### config.mk
export PLATFORM = asap7
export DESIGN_NAME = jtag_port_sync
export DESIGN_NICKNAME = d
export VERILOG_FILES = /design/src/rtl/jtag_port_sync.sv
export SDC_FILE = /design/constraint.sdc
export NUM_CORES = 1
export LEC_CHECK = 0
export ABC_CLOCK_PERIOD_IN_PS = 230
export BUFFER_PORTS_ARGS = -buffer_cell BUFx2_ASAP7_75t_R
export CORE_MARGIN = 1
export CORE_UTILIZATION = 45
export CORNER = BC
export CTS_BUF_LIST = BUFx16f_ASAP7_75t_R
export DETAILED_ROUTE_END_ITERATION = 10
export GPL_ROUTABILITY_DRIVEN = 1
export PLACE_DENSITY = 0.68
export SYNTH_ARGS = -nofsm -noshare
export SYNTH_HDL_FRONTEND = slang
export SYNTH_SLANG_ARGS = --single-unit
export TNS_END_PERCENT = 10
### constraint.sdc
# times in ps, capacitances in fF
create_clock -name clk -period 230 [get_ports clk]
set_input_delay 0 -clock clk [delete_from_list [all_inputs] [get_ports clk]]
set_output_delay 0 -clock clk [all_outputs]
set_load 5 [all_outputs]
### src/rtl/jtag_port_sync.sv
// Single-clock JTAG debug port: oversamples TCK/TMS/TDI in the clk domain, runs the
// 6-state port FSM on synchronised TCK rising edges and executes MCU debug commands.
module jtag_port_sync #(
  parameter int IR_WIDTH    = 8,
  parameter int DR_WIDTH    = 16,
  parameter int ADDR_WIDTH  = 16,
  parameter int SYNC_STAGES = 2
) (
  input  logic                  clk,
  input  logic                  rstn,
  input  logic                  jtagTCK,
  input  logic                  jtagTDI,
  input  logic                  jtagTMS,
  output logic                  jtagTDO,
  input  logic                  isBooted,
  input  logic                  isPaused,
  output logic [ADDR_WIDTH-1:0] sramAddr,
  output logic [DR_WIDTH-1:0]   sramWrData,
  input  logic [DR_WIDTH-1:0]   sramRdData,
  output logic                  sramWr,
  output logic                  sramEn,
  output logic                  enScanRelay,
  output logic                  enSPIRelay,
  output logic                  enPaused
);

  localparam int MASK_W = $clog2(SYNC_STAGES + 2);

  localparam logic [IR_WIDTH-1:0] CMD_SET_ADDR = IR_WIDTH'(1);
  localparam logic [IR_WIDTH-1:0] CMD_READ     = IR_WIDTH'(2);
  localparam logic [IR_WIDTH-1:0] CMD_WRITE    = IR_WIDTH'(3);
  localparam logic [IR_WIDTH-1:0] CMD_SCAN     = IR_WIDTH'(4);
  localparam logic [IR_WIDTH-1:0] CMD_SPI      = IR_WIDTH'(5);
  localparam logic [IR_WIDTH-1:0] CMD_PAUSE    = IR_WIDTH'(6);
  localparam logic [IR_WIDTH-1:0] CMD_RUN      = IR_WIDTH'(7);
  localparam logic [IR_WIDTH-1:0] CMD_READ_INC = IR_WIDTH'(8);
  localparam logic [IR_WIDTH-1:0] CMD_WR_INC   = IR_WIDTH'(9);

  typedef enum logic [2:0] {IDLE, ISEL, DSEL, ISHFT, DSHFT, UPDATE} jtagStateT;

  jtagStateT state, nextState;

  logic [SYNC_STAGES-1:0] tckSync, tmsSync, tdiSync;
  logic                   tckPrev;
  logic [MASK_W-1:0]      maskCnt;
  logic                   tckS, tmsS, tdiS, tckRise;

  logic [IR_WIDTH-1:0]    ir;
  logic [DR_WIDTH-1:0]    dr;
  logic [ADDR_WIDTH-1:0]  addr;
  logic                   execPending, rdPending, incPending;
  logic                   captureIr, shiftIr, shiftDr, enterUpdate, cmdAllowed;

  assign tckS = tckSync[SYNC_STAGES-1];
  assign tmsS = tmsSync[SYNC_STAGES-1];
  assign tdiS = tdiSync[SYNC_STAGES-1];

  // The mask hides the false edge seen while the chains refill after reset with TCK high
  assign tckRise = tckS & ~tckPrev & (maskCnt == '0);

  always_ff @(posedge clk) begin
    if (!rstn) begin
      tckSync <= '0;
      tmsSync <= '0;
      tdiSync <= '0;
      tckPrev <= 1'b0;
      maskCnt <= MASK_W'(SYNC_STAGES + 1);
    end else begin
      tckSync <= {tckSync[SYNC_STAGES-2:0], jtagTCK};
      tmsSync <= {tmsSync[SYNC_STAGES-2:0], jtagTMS};
      tdiSync <= {tdiSync[SYNC_STAGES-2:0], jtagTDI};
      tckPrev <= tckS;
      if (maskCnt != '0) maskCnt <= maskCnt - MASK_W'(1);
    end
  end

  always_ff @(posedge clk) begin
    if (!rstn) state <= IDLE;
    else       state <= nextState;
  end

  always_comb begin
    nextState   = state;
    captureIr   = 1'b0;
    shiftIr     = 1'b0;
    shiftDr     = 1'b0;
    enterUpdate = 1'b0;
    if (tckRise) begin
      case (state)
        IDLE:   if (!tmsS) nextState = ISEL;
        ISEL: begin
          if (tmsS) begin
            nextState = DSEL;
          end else begin
            nextState = ISHFT;
            captureIr = 1'b1;
          end
        end
        DSEL:   nextState = tmsS ? IDLE : DSHFT;
        ISHFT: begin
          shiftIr = 1'b1;
          if (tmsS) begin
            nextState   = UPDATE;
            enterUpdate = 1'b1;
          end
        end
        DSHFT: begin
          shiftDr = 1'b1;
          if (tmsS) begin
            nextState   = UPDATE;
            enterUpdate = 1'b1;
          end
        end
        UPDATE:  nextState = IDLE;
        default: nextState = IDLE;
      endcase
    end
  end

  // An unbooted MCU ignores everything; a running one only accepts the pause request
  assign cmdAllowed = isBooted & (isPaused | (ir == CMD_PAUSE));

  assign sramAddr   = addr;
  assign sramWrData = dr;

  always_ff @(posedge clk) begin
    if (!rstn) begin
      ir          <= '0;
      dr          <= '0;
      addr        <= '0;
      jtagTDO     <= 1'b0;
      execPending <= 1'b0;
      rdPending   <= 1'b0;
      incPending  <= 1'b0;
      sramEn      <= 1'b0;
      sramWr      <= 1'b0;
      enScanRelay <= 1'b0;
      enSPIRelay  <= 1'b0;
      enPaused    <= 1'b0;
    end else begin
      execPending <= enterUpdate;
      rdPending   <= 1'b0;
      incPending  <= 1'b0;
      sramEn      <= 1'b0;
      sramWr      <= 1'b0;

      case (state)
        ISHFT:   jtagTDO <= ir[0];
        DSHFT:   jtagTDO <= dr[0];
        default: jtagTDO <= 1'b0;
      endcase

      if (captureIr)    ir <= {{(IR_WIDTH-2){1'b0}}, isPaused, isBooted};
      else if (shiftIr) ir <= {tdiS, ir[IR_WIDTH-1:1]};

      // Read data lands one clk after the strobe and takes priority over a shift
      if (rdPending)    dr <= sramRdData;
      else if (shiftDr) dr <= {tdiS, dr[DR_WIDTH-1:1]};

      if (incPending) addr <= addr + ADDR_WIDTH'(1);

      if (execPending && cmdAllowed) begin
        case (ir)
          CMD_SET_ADDR: addr <= dr[ADDR_WIDTH-1:0];
          CMD_READ: begin
            sramEn    <= 1'b1;
            rdPending <= 1'b1;
          end
          CMD_WRITE: begin
            sramEn <= 1'b1;
            sramWr <= 1'b1;
          end
          CMD_SCAN: begin
            enScanRelay <= 1'b1;
            enSPIRelay  <= 1'b0;
          end
          CMD_SPI: begin
            enSPIRelay  <= 1'b1;
            enScanRelay <= 1'b0;
          end
          CMD_PAUSE: enPaused <= 1'b1;
          CMD_RUN: begin
            enPaused    <= 1'b0;
            enScanRelay <= 1'b0;
            enSPIRelay  <= 1'b0;
          end
          CMD_READ_INC: begin
            sramEn     <= 1'b1;
            rdPending  <= 1'b1;
            incPending <= 1'b1;
          end
          CMD_WR_INC: begin
            sramEn     <= 1'b1;
            sramWr     <= 1'b1;
            incPending <= 1'b1;
          end
          default: ;
        endcase
      end

      if (!isPaused && !enPaused) begin
        enScanRelay <= 1'b0;
        enSPIRelay  <= 1'b0;
      end
    end
  end

endmodule

==> impl_metrics.sql, run 1 <==
INSERT INTO impl_metrics (metric_group, metric, value, unit) VALUES
('cts', 'clkLatencyLatePin', '37', 'ps'),
('drt', 'wl_per_cell', '1.66', 'µm'),
('global_route', 'grt_max_degree', '26', ''),
('synthesis', 'synth_top_cell_area_share', '41.4', '%'),
('critical_path', 'cp_slowest_stage_delay', '49', 'ps'),
('synthesis', 'netlist-cell-type-count', '26', ''),
('layout', 'area.sequential', '17.8', 'µm²'),
('timing', 'timing_max_transition_violations_final', '0', ''),
('timing', 'setup_viol', '0', ''),
('min_path', 'timing.hold.worst_path_depth', '2', ''),
('layout', 'layout.nets', '457', ''),
('power_and_ir_drop', 'pwr_density_cell', '20700', 'mW/mm²'),
('global_route', 'grt_usage', '7.80', '%'),
('floorplanning', 'placeableCoreArea', '91.9', 'µm²'),
('timing', 'tightestPinTransition', '76.7', 'ps'),
('layout', 'utilization', '60.3', '%'),
('critical_path', 'cp.arrival', '233', 'ps'),
('layout', 'layout.cells.most_common_list', 'BUFx2 (89), INVx1 (65), DFFHQNx1 (61)', ''),
('critical_path', 'worstReg2RegEnd', 'sramWrData[12]$_SDFFE_PN0P_', ''),
('synthesis', 'total_of_flip_flops_plus_latches_after_synthesis', '61', ''),
('drt', 'routed-via-count', '3271', ''),
('critical_path', 'critical_path_required', '256', 'ps'),
('floorplanning', 'dieWidth', '11.8', 'µm'),
('synthesis', 'post_synth_instance_area', '43.0', 'µm²'),
('place', 'detailedPlacementHpwl', '634', 'µm'),
('global_route', 'vias_in_the_first_global_route', '3085', ''),
('place', 'finalWeightedCongestion', '0.540', ''),
('timing', 'fin_crit', '207', 'ps'),
('cts', 'cts.repair_timing.setup_buffer_count', '0', ''),
('layout', 'multi_input_area', '21.0', 'µm²'),
('global_route', 'grt_first_pass_wirelength', '1.40', 'mm'),
('cts', 'cts.root.buffer_cell', 'BUFx16f', ''),
('critical_path', 'critPathLaunchType', 'flip-flop', ''),
('run', 'drv_cap', '0', ''),
('synthesis', 'yosysWarningCount', '1', ''),
('synthesis', 'synth.yosys.seq_area_share', '41.4', '%'),
('power_and_ir_drop', 'power.switching_fraction', '20.6', '%'),
('drt', 'number_of_design_rule_violations_left_after_detail_routing', '0', ''),
('drt', 'detailedRoute.firstPassIterationCount', '4', ''),
('critical_path', 'end_kind', 'flip-flop', ''),
('timing', 'relSlewSlack', '76.0', '%'),
('cts', 'cts-htree-levels', '3', ''),
('critical_path', 'r2r_cells', '5', ''),
('drt', 'wl', '844', 'µm'),
('layout', 'mostFrequentLayoutCell', 'BUFx2', ''),
('synthesis', 'avgSynthCellArea', '0.127', 'µm²'),
('run_status', 'outcome', 'finished, final reports clean', ''),
('cts', 'cts.reportedPaths.clkPinSlew', '8', 'ps'),
('critical_path', 'internal_reg_to_reg_setup_slack', '23', 'ps'),
('power_and_ir_drop', 'p_int', '910', 'µW'),
('timing', 'setup-tns-final', '0', 'ps'),
('power_and_ir_drop', 'sequentialPowerShare', '35.7', '%'),
('power_and_ir_drop', 'power.switching', '236', 'µW'),
('timing', 'timing.final.hold_violations', '0', ''),
('timing', 'unrepaired_setup_endpoints_after_global_routing', 'no', ''),
('synthesis', 'leading_cell_types_by_total_area_after_synthesis', 'DFFHQNx1 (41%), INVx1 (6.6%), OA222x2 (5.7%)', ''),
('critical_path', 'crit_path_top_delay_cell', 'DFFHQNx1', ''),
('synthesis', 'syn_inst', '340', ''),
('power_and_ir_drop', 'ir_worst_vdd', '9430', 'µV'),
('floorplanning', 'dieHeight', '11.8', 'µm'),
('synthesis', 'syn_nets', '363', ''),
('floorplanning', 'rows', '35', ''),
('global_route', 'globalRouteOverflowTotal', '0', ''),
('layout', 'n_fill_cell', '494', ''),
('floorplanning', 'io_pins', '61', ''),
('cts', 'cts-root-to-sink-buffers', '2', ''),
('critical_path', 'timing.setup.critical_path_class', 'flip-flop to flip-flop', ''),
('layout', 'diodes', '0', ''),
('power_and_ir_drop', 'power.combinational.fraction', '3.6', '%'),
('drt', 'drt_iter0_markers', '113', ''),
('synthesis', 'cell_type_contributing_the_most_total_cell_area_after_synthesis', 'DFFHQNx1', '');
[kinds of logic after synthesis]
kind of cell    Yosys count  synth area share (%)
compound gates           77                  22.5
xor+xnor                  7                  2.61
buf+inv                  83                  9.93
flops                    61                  41.4
simple gates            112                  23.6
[worst max path at each step]
stage                                  startpoint                           to  slack [ps]  cells after the start
after global routing        incPending$_SDFF_PN0_      sramAddr[10]$_SDFF_PN0_          16                      6
final                     maskCnt[1]$_SDFFE_PN1P_  sramWrData[12]$_SDFFE_PN0P_          23                      5
after CTS                   incPending$_SDFF_PN0_       sramAddr[8]$_SDFF_PN0_          23                      6
after detailed placement    incPending$_SDFF_PN0_       sramAddr[8]$_SDFF_PN0_          20                      6
after floorplan            sramAddr[0]$_SDFF_PN0_      sramAddr[13]$_SDFF_PN0_          16                      6
after global placement      incPending$_SDFF_PN0_       sramAddr[9]$_SDFF_PN0_          22                      6
[metal layers]
| metal | up-vias | wire (µm) | global-route usage (%) |
|---|---|---|---|
| M1 | 1342 | - | - |
| M2 | 1705 | 345 | 18.2 |
| M3 | 175 | 385 | 14.3 |
| M4 | 49 | 73 | 2.54 |
| M5 | 0 | 39 | 3.27 |
| M6 | 0 | 0 | 0 |
| M7 | - | 0 | 0 |
[final cells by class]
class	instances	area share [%]
timing repair buffer	101	13.6
clock buffer	12	6.95
tap	70	3.69
inverter	65	5.14
clock inverter	4	0.632
multi-input combinational	196	37.8
sequential	61	32.1
[metrics by stage]
stage,hold slack [ps],area (µm²),worst slack (ps),instances
global route,1.74,55.4,15.6,509
detailed placement,14.0,49.0,20.3,464
global placement,13.8,49.0,22.4,464
CTS,0.352,55.4,22.9,509
floorplan,2.15,43.0,15.5,340
finish,1.71,55.4,23.0,509
[cells in the mapped netlist (all sizes together)]
cell	instances
INV	65
DFFHQN	61
NOR2	22
AND2	19
AND3	19
BUF	18
OA21	18
NAND2	17
OA222	14
OAI21	13
OA211	12
OR3	12
AO21	10
AND4	8
AOI211	7
OR2	5
XNOR2	5
OR4	4
AND5	3
OR5	3
XOR2	2
AO32	1
AOI21	1
OAI22	1
[registers in the layout (all words and copies together) (netlist names)]
| name | count |
|---|---|
| tmsSync | 2 |
| state | 3 |
| enSPIRelay | 1 |
| sramWr | 1 |
| tckSync | 2 |
| ir | 8 |
| tckPrev | 1 |
| sramEn | 1 |
| incPending | 1 |
| sramWrData | 16 |
| maskCnt | 2 |
| execPending | 1 |
| enPaused | 1 |
| enScanRelay | 1 |
| tdiSync | 2 |
| rdPending | 1 |
| sramAddr | 16 |
| jtagTDO | 1 |
[power by group through the flow]
| stage | sequential [mW] | combinational [mW] | clock, mW |
|---|---|---|---|
| floorplan | 0.419 | 0.0205 | 0 |
| global placement | 0.419 | 0.0306 | 0 |
| detailed placement | 0.419 | 0.0307 | 0 |
| CTS | 0.410 | 0.0415 | 0.698 |
| global route | 0.409 | 0.0434 | 0.711 |
| finish | 0.409 | 0.0416 | 0.695 |
[critical path: cells and delay by family, from the launching register on]
| family | cells | cell delay, ps |
|---|---|---|
| and+or+nand+nor | 3 | 103 |
| DFF | 1 | 49 |
| AOI/OAI and AO/OA | 2 | 42 |
[repair_timing]
item | 4_1_cts | 5_1_grt
endpoints found under the hold margin | 20 | 0
resized for setup | 0 | 0
hold buffers | 29 | 0
No activity file was read; power rests on OpenSTA's default activity.
==> inputs of run 2 (changes only) <==
Settings changed: RECOVER_POWER set to 100.
==> impl_metrics.sql, run 2 (same netlist as run 1, synthesis figures left out) <==
INSERT INTO impl_metrics (metric_group, metric, value, unit) VALUES
('layout', 'area_growth_syn_to_layout', '28.4', '%'),
('floorplanning', 'io_pins', '61', ''),
('critical_path', 'cp_num_cells', '6', ''),
('timing', 'fmaxAchievable', '4.75', 'GHz'),
('power_and_ir_drop', 'report.power.total', '1.15', 'mW'),
('floorplanning', 'dieHeight', '11.8', 'µm'),
('drt', 'detailedRoute.firstPassIterationCount', '4', ''),
('timing', 'tightestPinTransition', '78.6', 'ps'),
('layout', 'layout.cells.most_common_list', 'BUFx2 (99), INVx1 (65), DFFHQNx1 (61)', ''),
('timing', 'worst_hold_slack', '1.16', 'ps'),
('global_route', 'grt_usage', '7.80', '%'),
('floorplanning', 'dieWidth', '11.8', 'µm'),
('timing', 'setup_viol', '0', ''),
('critical_path', 'critical_path_required', '257', 'ps'),
('critical_path', 'r2r_cells', '6', ''),
('drt', 'drt_iter0_markers', '101', ''),
('critical_path', 'critical_path.cell_chain', 'OR4x1 -> OR5x1 -> BUFx2 -> OAI21x1 -> OA211x2 -> OA21x2', ''),
('cts', 'cts-root-to-sink-buffers', '2', ''),
('critical_path', 'critPathLaunchType', 'flip-flop', ''),
('layout', 'layout.nets', '457', ''),
('timing', 'setup-tns-final', '0', 'ps'),
('floorplanning', 'initial_core_util', '46.8', '%'),
('place', 'count_of_input_and_output_buffers', '60', ''),
('critical_path', 'worstReg2RegEnd', 'sramAddr[9]$_SDFF_PN0_', ''),
('power_and_ir_drop', 'p_leak', '36.4', 'nW'),
('timing', 'fin_crit', '210', 'ps'),
('floorplanning', 'floorplan.die_area', '139', 'µm²'),
('cts', 'cts.root.buffer_cell', 'BUFx16f', ''),
('drt', 'routed-via-count', '3286', ''),
('global_route', 'globalRouteOverflowTotal', '0', ''),
('global_route', 'vias_in_the_first_global_route', '3085', ''),
('critical_path', 'cp-endpoint', 'sramAddr[9]$_SDFF_PN0_', ''),
('critical_path', 'crit_path_top_delay_cell', 'OR5x1', ''),
('critical_path', 'critical-path-top-delay-family', 'simple AND/OR/NAND/NOR gates', ''),
('cts', 'cts.reportedPaths.clkPinSlew', '8', 'ps'),
('place', 'placed_cells_incl_taps', '464', ''),
('critical_path', 'timing.setup.critical_path_class', 'flip-flop to flip-flop', ''),
('critical_path', 'internal_reg_to_reg_setup_slack', '20', 'ps'),
('layout', 'diodes', '0', ''),
('power_and_ir_drop', 'pwr_density_cell', '20800', 'mW/mm²'),
('drt', 'post_drt_via_cell_ratio', '6.46', ''),
('place', 'detailedPlacementHpwl', '634', 'µm'),
('cts', 'ctsResizeCount', '0', ''),
('layout', 'final_cell_count_without_fillers', '509', ''),
('cts', 'clkLatencyLatePin', '37', 'ps'),
('run', 'drv_cap', '0', ''),
('layout', 'mostFrequentLayoutCell', 'BUFx2', ''),
('cts', 'cts_tree', 'built', ''),
('cts', 'cts-htree-levels', '3', ''),
('critical_path', 'cp-startpoint', 'incPending$_SDFF_PN0_', ''),
('critical_path', 'worstReg2RegStart', 'incPending$_SDFF_PN0_', ''),
('cts', 'numClockSinks', '61', ''),
('layout', 'n_fill_cell', '497', ''),
('drt', 'route.antenna.remaining_nets', '0', ''),
('timing', 'timing_max_transition_violations_final', '0', ''),
('timing', 'unrepaired_setup_endpoints_after_global_routing', 'no', ''),
('layout', 'share_of_cells_above_drive_strength_1', '43.7', '%'),
('timing', 'relSlewSlack', '75.4', '%'),
('global_route', 'grt_first_pass_wirelength', '1.40', 'mm'),
('timing', 'layout_worst_path_cycle_share', '91.4', '%'),
('critical_path', 'cp.arrival', '237', 'ps'),
('critical_path', 'critical_path.n_buffers_inverters', '1', ''),
('power_and_ir_drop', 'ir_worst_vdd', '9430', 'µV'),
('global_route', 'grt_max_degree', '26', ''),
('critical_path', 'crit_path_max_fanout', '7', ''),
('timing', 'worst_clock_skew', '3.13', 'ps'),
('cts', 'cts_inserted_buffers', '9', ''),
('critical_path', 'cp_slowest_stage_delay', '48', 'ps'),
('drt', 'wl', '847', 'µm'),
('critical_path', 'end_kind', 'flip-flop', ''),
('place', 'finalWeightedCongestion', '0.540', ''),
('min_path', 'hold_class', 'input pin to flip-flop', ''),
('floorplanning', 'placeableCoreArea', '91.9', 'µm²'),
('run_status', 'outcome', 'finished, final reports clean', ''),
('drt', 'wl_per_cell', '1.66', 'µm'),
('timing', 'timing.final.hold_violations', '0', ''),
('drt', 'number_of_design_rule_violations_left_after_detail_routing', '0', ''),
('floorplanning', 'rows', '35', '');
==> run 2: cell types whose count changed in the layout (fill, tap and decap cells not counted) <==
| cell | before | now |
|---|---|---|
| BUFx3 | 12 | 2 |
| BUFx2 | 89 | 99 |
==> run 2: area by class of cell <==
cell class                      instances  area (µm²)  area share [%]
Inverter                               65        2.84            5.15
Timing Repair Buffer                  101        7.39            13.4
Clock inverter                          4       0.350           0.634
Multi-Input combinational cell        196        21.0            37.9
Sequential cell                        61        17.8            32.2
Tap cell                               70        2.04            3.70
Clock buffer                           12        3.85            6.97
==> run 2: routing by layer <==
metal / global-route usage (%) / share of wire [%] / wire length (µm)
M4: 2.54 / 8.1 / 69
M6: 0 / 0 / 0
M2: 18.2 / 41 / 346
M7: 0 / 0 / 0
M5: 3.27 / 4.6 / 39
M3: 14.3 / 46 / 392
==> run 2: how the worst min path moves through the flow <==
stage	start	endpoint	slack (ps)	depth (start not counted)
final	rstn	ir[1]$_SDFFE_PN0P_	1	2
after floorplan	jtagTCK	tckSync[0]$_SDFF_PN0_	2	1
after global placement	jtagTCK	tckSync[0]$_SDFF_PN0_	14	2
after detailed placement	jtagTDI	tdiSync[0]$_SDFF_PN0_	14	2
after global routing	sramRdData[15]	sramWrData[15]$_SDFFE_PN0P_	2	5
after CTS	sramRdData[7]	sramWrData[7]$_SDFFE_PN0P_	0.4	5
==> run 2: through the flow <==
step                utilization (%)  cell area [µm²]  worst slack [ps]
global placement               53.4             49.0              22.4
global route                   60.1             55.2              11.5
finish                         60.1             55.2              19.7
detailed placement             53.4             49.0              20.3
CTS                            60.3             55.4              22.9
floorplan                         -             43.0              15.5
==> run 2: power by group <==
| part | total, mW | internal [mW] | switching [mW] | leakage (nW) |
|---|---|---|---|---|
| registers | 0.409 | 0.406 | 0.00316 | 10.0 |
| logic | 0.0412 | 0.0214 | 0.0198 | 22.2 |
| clock network | 0.695 | 0.482 | 0.213 | 4.17 |
==> run 2: worst reg2reg max path: stages, from the launching register on <==
cell      delay, ps
DFFHQNx1         46
OR4x1            31
OR5x1            48
BUFx2            29
OAI21x1          12
OA211x2          20
OA21x2           16
==> run 2: timing repair <==
action	CTS	global route
setup buffers	0	0
endpoints found under the hold margin	20	0
hold buffers	29	0
==> inputs of run 3 (changes only) <==
Settings changed: RECOVER_POWER 100 to 25.
==> impl_metrics.sql, run 3 (same netlist as run 1, synthesis figures left out) <==
INSERT INTO impl_metrics (metric_group, metric, value, unit) VALUES
('drt', 'wl', '846', 'µm'),
('timing', 'fin_crit', '208', 'ps'),
('timing', 'timing_max_transition_violations_final', '0', ''),
('cts', 'cts.root.buffer_cell', 'BUFx16f', ''),
('global_route', 'globalRouteOverflowTotal', '0', ''),
('drt', 'route.antenna.remaining_nets', '0', ''),
('cts', 'cts-htree-levels', '3', ''),
('power_and_ir_drop', 'p_leak', '36.8', 'nW'),
('cts', 'numClockSinks', '61', ''),
('floorplanning', 'dieWidth', '11.8', 'µm'),
('floorplanning', 'rows', '35', ''),
('min_path', 'hold_class', 'input pin to flip-flop', ''),
('cts', 'cts.reportedPaths.clkPinSlew', '8', 'ps'),
('floorplanning', 'floorplan.die_area', '139', 'µm²'),
('timing', 'setup-tns-final', '0', 'ps'),
('critical_path', 'cp_slowest_stage_delay', '49', 'ps'),
('drt', 'drt_iter0_markers', '101', ''),
('critical_path', 'critical_path_required', '256', 'ps'),
('run', 'drv_cap', '0', ''),
('cts', 'cts.repair_timing.setup_buffer_count', '0', ''),
('layout', 'area_growth_syn_to_layout', '28.6', '%'),
('drt', 'number_of_design_rule_violations_left_after_detail_routing', '0', ''),
('cts', 'cts_tree', 'built', ''),
('layout', 'layout.cells.most_common_list', 'BUFx2 (91), INVx1 (65), DFFHQNx1 (61)', ''),
('cts', 'clkLatencyLatePin', '37', 'ps'),
('layout', 'layout.nets', '457', ''),
('timing', 'timing.final.hold_violations', '0', ''),
('place', 'detailedPlacementHpwl', '634', 'µm'),
('floorplanning', 'dieHeight', '11.8', 'µm'),
('timing', 'worst_clock_skew', '3.15', 'ps'),
('layout', 'utilization', '60.2', '%'),
('layout', 'mostFrequentLayoutCell', 'BUFx2', ''),
('timing', 'unrepaired_setup_endpoints_after_global_routing', 'no', ''),
('cts', 'cts-root-to-sink-buffers', '2', ''),
('power_and_ir_drop', 'report.power.total', '1.15', 'mW'),
('layout', 'share_of_cells_above_drive_strength_1', '43.7', '%'),
('timing', 'relSlewSlack', '75.4', '%'),
('critical_path', 'crit_path_max_fanout', '15', ''),
('drt', 'routed-via-count', '3287', ''),
('place', 'finalWeightedCongestion', '0.540', ''),
('place', 'placed_cells_incl_taps', '464', ''),
('cts', 'cts_inserted_buffers', '9', ''),
('drt', 'post_drt_via_cell_ratio', '6.46', ''),
('cts', 'ctsResizeCount', '0', ''),
('timing', 'tightestPinTransition', '78.6', 'ps'),
('drt', 'detailedRoute.firstPassIterationCount', '4', ''),
('critical_path', 'crit_path_top_delay_cell', 'DFFHQNx1', ''),
('floorplanning', 'placeableCoreArea', '91.9', 'µm²'),
('power_and_ir_drop', 'ir_worst_vdd', '9430', 'µV'),
('critical_path', 'timing.setup.critical_path_class', 'flip-flop to flip-flop', ''),
('place', 'count_of_input_and_output_buffers', '60', ''),
('critical_path', 'cp.arrival', '235', 'ps'),
('global_route', 'grt_first_pass_wirelength', '1.40', 'mm'),
('critical_path', 'critical_path.cell_chain', 'NAND2x1 -> OR5x1 -> NAND2x1 -> OA21x2 -> OA21x2', ''),
('floorplanning', 'initial_core_util', '46.8', '%'),
('run_status', 'outcome', 'finished, final reports clean', ''),
('critical_path', 'end_kind', 'flip-flop', ''),
('floorplanning', 'io_pins', '61', ''),
('critical_path', 'critPathLaunchType', 'flip-flop', ''),
('layout', 'diodes', '0', ''),
('layout', 'final_cell_count_without_fillers', '509', ''),
('timing', 'fmaxAchievable', '4.80', 'GHz'),
('global_route', 'grt_usage', '7.80', '%'),
('global_route', 'grt_max_degree', '26', ''),
('global_route', 'vias_in_the_first_global_route', '3085', ''),
('drt', 'wl_per_cell', '1.66', 'µm'),
('power_and_ir_drop', 'pwr_density_cell', '20700', 'mW/mm²'),
('timing', 'layout_worst_path_cycle_share', '90.6', '%'),
('timing', 'setup_viol', '0', '');
==> run 3: what timing repair did <==
item                       4_1_cts  5_1_grt
hold endpoints to repair        20        0
hold buffers                    29        0
setup endpoints to repair        0        0
==> run 3: routing by layer <==
| layer | part of all wire [%] | track usage [%] | wire length (µm) |
|---|---|---|---|
| M2 | 41 | 18.2 | 345 |
| M5 | 4.6 | 3.27 | 39 |
| M6 | 0 | 0 | 0 |
| M7 | 0 | 0 | 0 |
| M4 | 8.0 | 2.54 | 68 |
| M3 | 46 | 14.3 | 392 |
==> run 3: final cells by class <==
type | instances | area (µm²)
Fill cell | 496 | 36.5
Multi-Input combinational cell | 196 | 21.0
Sequential cell | 61 | 17.8
Timing Repair Buffer | 101 | 7.51
Clock buffer | 12 | 3.85
Inverter | 65 | 2.84
Tap cell | 70 | 2.04
Clock inverter | 4 | 0.350
==> run 3: worst paths after layout <==
kind                           start                     endpoint  slack [ps]  depth (start not counted)
max          maskCnt[1]$_SDFFE_PN1P_  sramWrData[12]$_SDFFE_PN0P_          22                          5
min                             rstn           ir[1]$_SDFFE_PN0P_           2                          2
max reg2reg  maskCnt[1]$_SDFFE_PN1P_  sramWrData[12]$_SDFFE_PN0P_          22                          5
min reg2reg    tdiSync[0]$_SDFF_PN0_        tdiSync[1]$_SDFF_PN0_          32                          1
==> run 3: where the power goes <==
part	switching (mW)	leakage, nW	internal [mW]
clock network	0.213	4.17	0.482
registers	0.00317	10.0	0.406
logic	0.0198	22.6	0.0215
==> run 3: critical path: cells and delay by family (launching register included) <==
family,cells,cell delay [ps]
compound gates,2,42
simple gates,3,104
flops,1,49
==> run 3: per-stage QoR <==
stage	area (µm²)	hold WS, ps	worst slack [ps]
2_1_floorplan	43.0	2.15	15.5
3_3_place_gp	49.0	13.8	22.4
3_5_place_dp	49.0	14.0	20.3
4_1_cts	55.4	0.352	22.9
5_1_grt	55.3	1.74	15.6
6_report	55.3	1.51	21.6
